### config.mk
export PLATFORM = ihp-sg13g2
export DESIGN_NAME = bus_xfer_ctrl
export DESIGN_NICKNAME = d
export VERILOG_FILES = /design/src/rtl/bus_xfer_ctrl.sv
export SDC_FILE = /design/constraint.sdc
export NUM_CORES = 1
export LEC_CHECK = 0
export BUFFER_PORTS_ARGS = -buffer_cell sg13g2_buf_2
export CAP_MARGIN = 20
export CORE_UTILIZATION = 38
export CTS_BUF_LIST = sg13g2_buf_4 sg13g2_buf_8
export CTS_CLUSTER_DIAMETER = 50
export DETAILED_ROUTE_END_ITERATION = 12
export PLACE_DENSITY = 0.76
export SLEW_MARGIN = 20
export SYNTH_ARGS = -nofsm -noshare
export SYNTH_HDL_FRONTEND = slang
export SYNTH_SLANG_ARGS = --single-unit
### constraint.sdc
create_clock -name clk -period 1.1 [get_ports clk]
set_clock_uncertainty 0.05 [all_clocks]
set_input_delay 0.165 -clock clk [delete_from_list [all_inputs] [get_ports clk]]
set_output_delay 0.165 -clock clk [all_outputs]
set_load 0.05 [all_outputs]
### src/rtl/bus_xfer_ctrl.sv
// rtl/bus_xfer_ctrl.sv - register-to-register transfer controller for a shared register bus
//
// Purpose: moves one value per request from a source register (or an
// immediate) to a destination register over a shared read bus and a shared
// write bus. Each transfer is a READ cycle, then a WRITE cycle, then a done
// pulse. An out-of-range index is reported with done+err and touches no
// register.
//
// Optional feature macro: BUS_XFER_IMM_EN enables immediate transfers
// (req_imm_en/req_imm). When it is undefined, both inputs are ignored and
// every request is a register transfer.
//
// Ports:
//   clk, reset            clock; asynchronous active-low reset
//   req_valid/req_ready   request handshake, accepted on valid&ready at posedge
//   req_src, req_dst      source / destination register index
//   req_imm_en, req_imm   immediate select and value
//   out0_en, bus_in       one-hot register read enable and the shared read bus
//   load, bus_out         one-hot register load strobe and the write data
//   done, err             completion pulse and coincident error pulse
//   last_data             value written by the most recent completed transfer
module bus_xfer_ctrl #(
    parameter int DATA_BITS = 8,
    parameter int NUM_REGS  = 8,
    parameter int ADDR_BITS = 3
) (
    input  logic                 clk,
    input  logic                 reset,
    input  logic                 req_valid,
    output logic                 req_ready,
    input  logic [ADDR_BITS-1:0] req_src,
    input  logic [ADDR_BITS-1:0] req_dst,
    input  logic                 req_imm_en,
    input  logic [DATA_BITS-1:0] req_imm,
    output logic [NUM_REGS-1:0]  out0_en,
    input  logic [DATA_BITS-1:0] bus_in,
    output logic [NUM_REGS-1:0]  load,
    output logic [DATA_BITS-1:0] bus_out,
    output logic                 done,
    output logic                 err,
    output logic [DATA_BITS-1:0] last_data
);

    typedef enum logic [1:0] {IDLE, READ, WRITE} state_t;

    localparam logic [NUM_REGS-1:0] ONE = NUM_REGS'(1);

    state_t                 state_q, state_d;
    logic [ADDR_BITS-1:0]   src_q, src_d;
    logic [ADDR_BITS-1:0]   dst_q, dst_d;
    logic [DATA_BITS-1:0]   hold_q, hold_d;
    logic [DATA_BITS-1:0]   bus_out_q, bus_out_d;
    logic [DATA_BITS-1:0]   last_data_q, last_data_d;
    logic                   done_q, done_d;
    logic                   err_q, err_d;

    logic use_imm;
    logic bad_idx;
    logic accept;

`ifdef BUS_XFER_IMM_EN
    assign use_imm = req_imm_en;
`else
    logic unused_imm;
    assign use_imm    = 1'b0;
    assign unused_imm = ^{req_imm_en, req_imm};
`endif

    // The source index only matters when a register is actually read.
    assign bad_idx = (int'(req_dst) >= NUM_REGS) ||
                     (!use_imm && (int'(req_src) >= NUM_REGS));

    // Gating with reset keeps ready low while reset is held, without a flop.
    assign req_ready = reset && (state_q == IDLE);
    assign accept    = req_valid && req_ready;

    always_comb begin
        state_d     = state_q;
        src_d       = src_q;
        dst_d       = dst_q;
        hold_d      = hold_q;
        bus_out_d   = bus_out_q;
        last_data_d = last_data_q;
        done_d      = 1'b0;
        err_d       = 1'b0;
        case (state_q)
            IDLE: begin
                if (accept) begin
                    src_d = req_src;
                    dst_d = req_dst;
                    if (bad_idx) begin
                        done_d = 1'b1;
                        err_d  = 1'b1;
                    end else if (use_imm) begin
                        // bus_out is registered, so it is loaded on the edge
                        // that enters WRITE and then holds afterwards.
                        hold_d    = req_imm;
                        bus_out_d = req_imm;
                        state_d   = WRITE;
                    end else begin
                        state_d = READ;
                    end
                end
            end
            READ: begin
                hold_d    = bus_in;
                bus_out_d = bus_in;
                state_d   = WRITE;
            end
            WRITE: begin
                last_data_d = hold_q;
                done_d      = 1'b1;
                state_d     = IDLE;
            end
            default: state_d = IDLE;
        endcase
    end

    always_ff @(posedge clk or negedge reset) begin
        if (!reset) begin
            state_q     <= IDLE;
            src_q       <= '0;
            dst_q       <= '0;
            hold_q      <= '0;
            bus_out_q   <= '0;
            last_data_q <= '0;
            done_q      <= 1'b0;
            err_q       <= 1'b0;
        end else begin
            state_q     <= state_d;
            src_q       <= src_d;
            dst_q       <= dst_d;
            hold_q      <= hold_d;
            bus_out_q   <= bus_out_d;
            last_data_q <= last_data_d;
            done_q      <= done_d;
            err_q       <= err_d;
        end
    end

    // Enables decode straight from the state, so an asynchronous reset
    // clears them at once and READ/WRITE can never overlap.
    assign out0_en   = (state_q == READ)  ? (ONE << src_q) : '0;
    assign load      = (state_q == WRITE) ? (ONE << dst_q) : '0;
    assign bus_out   = bus_out_q;
    assign done      = done_q;
    assign err       = err_q;
    assign last_data = last_data_q;

endmodule

; ---- Word level (Yosys, flattened, before mapping)
; Index checks and enable logic that the tools add are counted.
[totals]
wordCells = 20
input_bits = 26
reg_bits = 25
[classes]
reduce_logical = 4
shift = 2
eq_ne = 3
mux = 5
[op_table]
columns = op, count
row1 = $mux 8, 2
row2 = $shl 1x3->8 const A, 2
row3 = $pmux 2 s2, 1
row4 = $eq 2x1->1 const B, 1
row5 = $eq 2x2->1 const B, 1
row6 = $logic_and 1x1->1, 2
row7 = $logic_not 2->1, 1
row8 = $mux 2, 1
row9 = $ne 2x2->1 const B, 1
row10 = $reduce_and 2->1, 1
row11 = $mux 1, 1

; ---- Logic depth before layout (Yosys ltp)
[logic_depth]
depth_word = 5
ltp_mapped = 4

; ---- Least setup slack after synthesis
; OpenSTA, ideal clock, no wires.
[synth_path]
path_type = register to output
from = register state_q[0]
to = output load[0]
required_ps = 885
path_buffers = 0
arrival_ps = 1052
stages_incl_launch_ff = 3
slack_ps = -167
cell_sequence = dfrbpq_1 > nand2b_2 > nor4_1
[synth_between]
elab_chain_cells = 2
[synth_lines]
columns = element, line_no
row1 = from (decl), 48  ; state_t state_q, state_d;
row2 = from (signal assigned), 130  ; state_q <= state_d;
row3 = $eq 2x2->1, 144  ; assign load = (state_q == WRITE) ? (ONE << dst_q) : '0;
row4 = $mux 8, 144
row5 = to (decl), 37  ; output logic [NUM_REGS-1:0] load,
; No other way between the ends.

; ---- Final worst setup path
; Ends and elaborated chain as after synthesis.

==> results.cfg <==
[outcome]
status = finished, violations left
violations = negative setup slack

[layout]
layout_common_cells = buf_2, dfrbpq_1, mux2_1
drive_above_1_share = 0.5287
antenna_cells = 0
nets = 182
stdcell_area_um2 = 2943
areaGrowthSynthToFinish_pct = 48.81
final_common_cell = buf_2
fin_util = 0.6048

[synthesis]
netlist_instances = 81
synth_fp_nets = 107
yosysSeqAreaShare = 0.6193
syn_area_um2 = 1978
ys_ff_latch = 25
ys.warnings.count = 1
synthDistinctLibCells = 18
syn_avg_cell_area_um2 = 24.42

[clock_tree]
cts_root_buffer = buf_4
cts.hold.buffers_added = 0
htreeDepth = 2
insertion_delay_ps = 190
clockBufferDepth = 2
cts_tree = done
clk_pin_slew_ps = 50
numCtsBuffers = 5
clock-sinks = 25

[timing]
fin_ws_ps = -72.20
drv_fanout = 0
max_freq_mhz = 853.1
final_max_slew_viol_count = 0
final-hold-violation-count = 0
setup_viol_count_final = 10
holdWs_ps = 111.6
tightest_slew_ps = 221.6
relSlewSlack = 0.9116
fin_tns_setup_ps = -299.6
rsz0062_at_grt = yes
period_share = 1.066
min_period_ps = 1172

[route]
num_vias = 856
dr.pass1.iters = 4
ant_nets = 0
drtIter0Drc = 45
drt-total-wl_um = 4375
viasPerCell = 5.452
drc = 0
post_drt_wl_per_cell_um = 27.87

[floorplanning]
ioPinCount = 61
dieArea_um2 = 11480
core_um2 = 4866
tap_cells = 0
num_rows = 18
initial_core_util = 0.4064
die_x_um = 107.1
die_y_um = 107.1

[setup_path]
timing.rr.end = bus_out[7]
crit_path_max_fanout = 4
path_cells = nand2b_2 > buf_4 > buf_8 > nor4_2 > buf_8
cp-end-kind = primary output
r2r_slack_ps = 80
reg2reg_from = state_q[0]
cp_data_arrival_time_ps = 960
critPathLaunchType = flop
path_class = flop to primary output
worstSetupEndpoint = load[0]
critPathMaxStageDelay_ps = 190
cp-startpoint = state_q[0]
crit_required_ps = 880
cpMostUsedCell = buf_8
crit_slowest_cell = dfrbpq_2
reg2reg_depth = 6

[place]
place_ws_ps = 117.0
placed_cell_area_um2 = 2462
post-dp-hpwl_um = 3066
port_buffers = 50
gp_congestion = 0.5512

[flow_run]
maxCapViolations = 0

[hold_path]
worstHoldStart = bus_in[6]
hp-class = input port to flop

[power_and_ir_drop]
powerDensity_nw_per_um2 = 985.3
peakVddDrop_v = 0.006674
p_leak_nw = 146.3

[global_routing]
grt_pass1_wl_um = 6573
grt_max_degree = 9
grt_overflow = 0
antenna_found_initial = 0
grt_pass1_vias = 944
track_usage = 0.05438
[routing by layer]
metal | vias to the layer above | GRT usage | wire [um] | part of all wire
Metal5 | - | 0 | 0 | 0
Metal4 | 0 | 0 | 80 | 0.018
Metal3 | 13 | 0.08407 | 1966 | 0.45
Metal2 | 394 | 0.1401 | 2328 | 0.53
Metal1 | 449 | - | - | -
[logic make-up after synthesis]
group | synth area share
and+or+nand+nor | 0.1450
DFF | 0.6193
muxes | 0.2018
buffers and inverters | 0.03028
other | 0.003670
[cells in the mapped netlist (all sizes together)]
cell type	number	area (um2)
nor4	2	21.77
nor3	8	87.09
mux2	22	399.2
nand2b	6	65.32
nand2	4	36.29
and3	1	12.70
buf	2	30.84
inv	2	29.03
dfrbpq	25	1225
and2	1	9.072
tielo	1	7.258
nor2	7	54.43
[registers in the layout, indices dropped and copies added (netlist names)]
register and count:
bus_out 8, done 1, dst_q 3, last_data 8
src_q 3, state_q 2
[power breakdown]
group	internal (mW)	total [mW]	switching [mW]
combinational	0.320	0.853	0.533
clock	0.176	0.361	0.185
sequential	1.55	1.69	0.132
total	2.05	2.90	0.850
[cell type report]
| class | instances | area, um2 |
|---|---|---|
| clock inverter | 3 | 16.33 |
| tie | 1 | 7.258 |
| sequential | 25 | 1228 |
| inverter | 2 | 29.03 |
| clock buffer | 5 | 72.58 |
| fill | 251 | 1923 |
| timing repair buffer | 70 | 831.0 |
| multi-input combinational | 51 | 758.4 |
[what timing repair did]
action,CTS,global route
pin swaps,7,6
setup endpoints to repair,13,17
gates resized for setup,32,9
setup buffers,15,2
[critical path, delay by kind of cell, from the launching register on]
family | cells | cell delay (ps)
buffers and inverters | 3 | 310
and+or+nand+nor | 2 | 270
DFF | 1 | 190
[per-stage QoR]
stage | std cells | power [mW]
finish | 157 | 2.900
global route | 157 | 3.025
CTS | 157 | 2.912
detailed placement | 134 | 2.495
global placement | 134 | 2.481
floorplan | 81 | 2.236
[how the worst min path moves through the flow]
stage / to / slack, ps / cells past startpoint
after CTS: src_q[2] / 100 / 2
final: bus_out[6] / 110 / 2
after global placement: last_data[4] / 260 / 1
after global routing: bus_out[6] / 90 / 2
after floorplan: bus_out[0] / 210 / 0
after detailed placement: last_data[2] / 260 / 1
(Power assumes the default switching activity.)
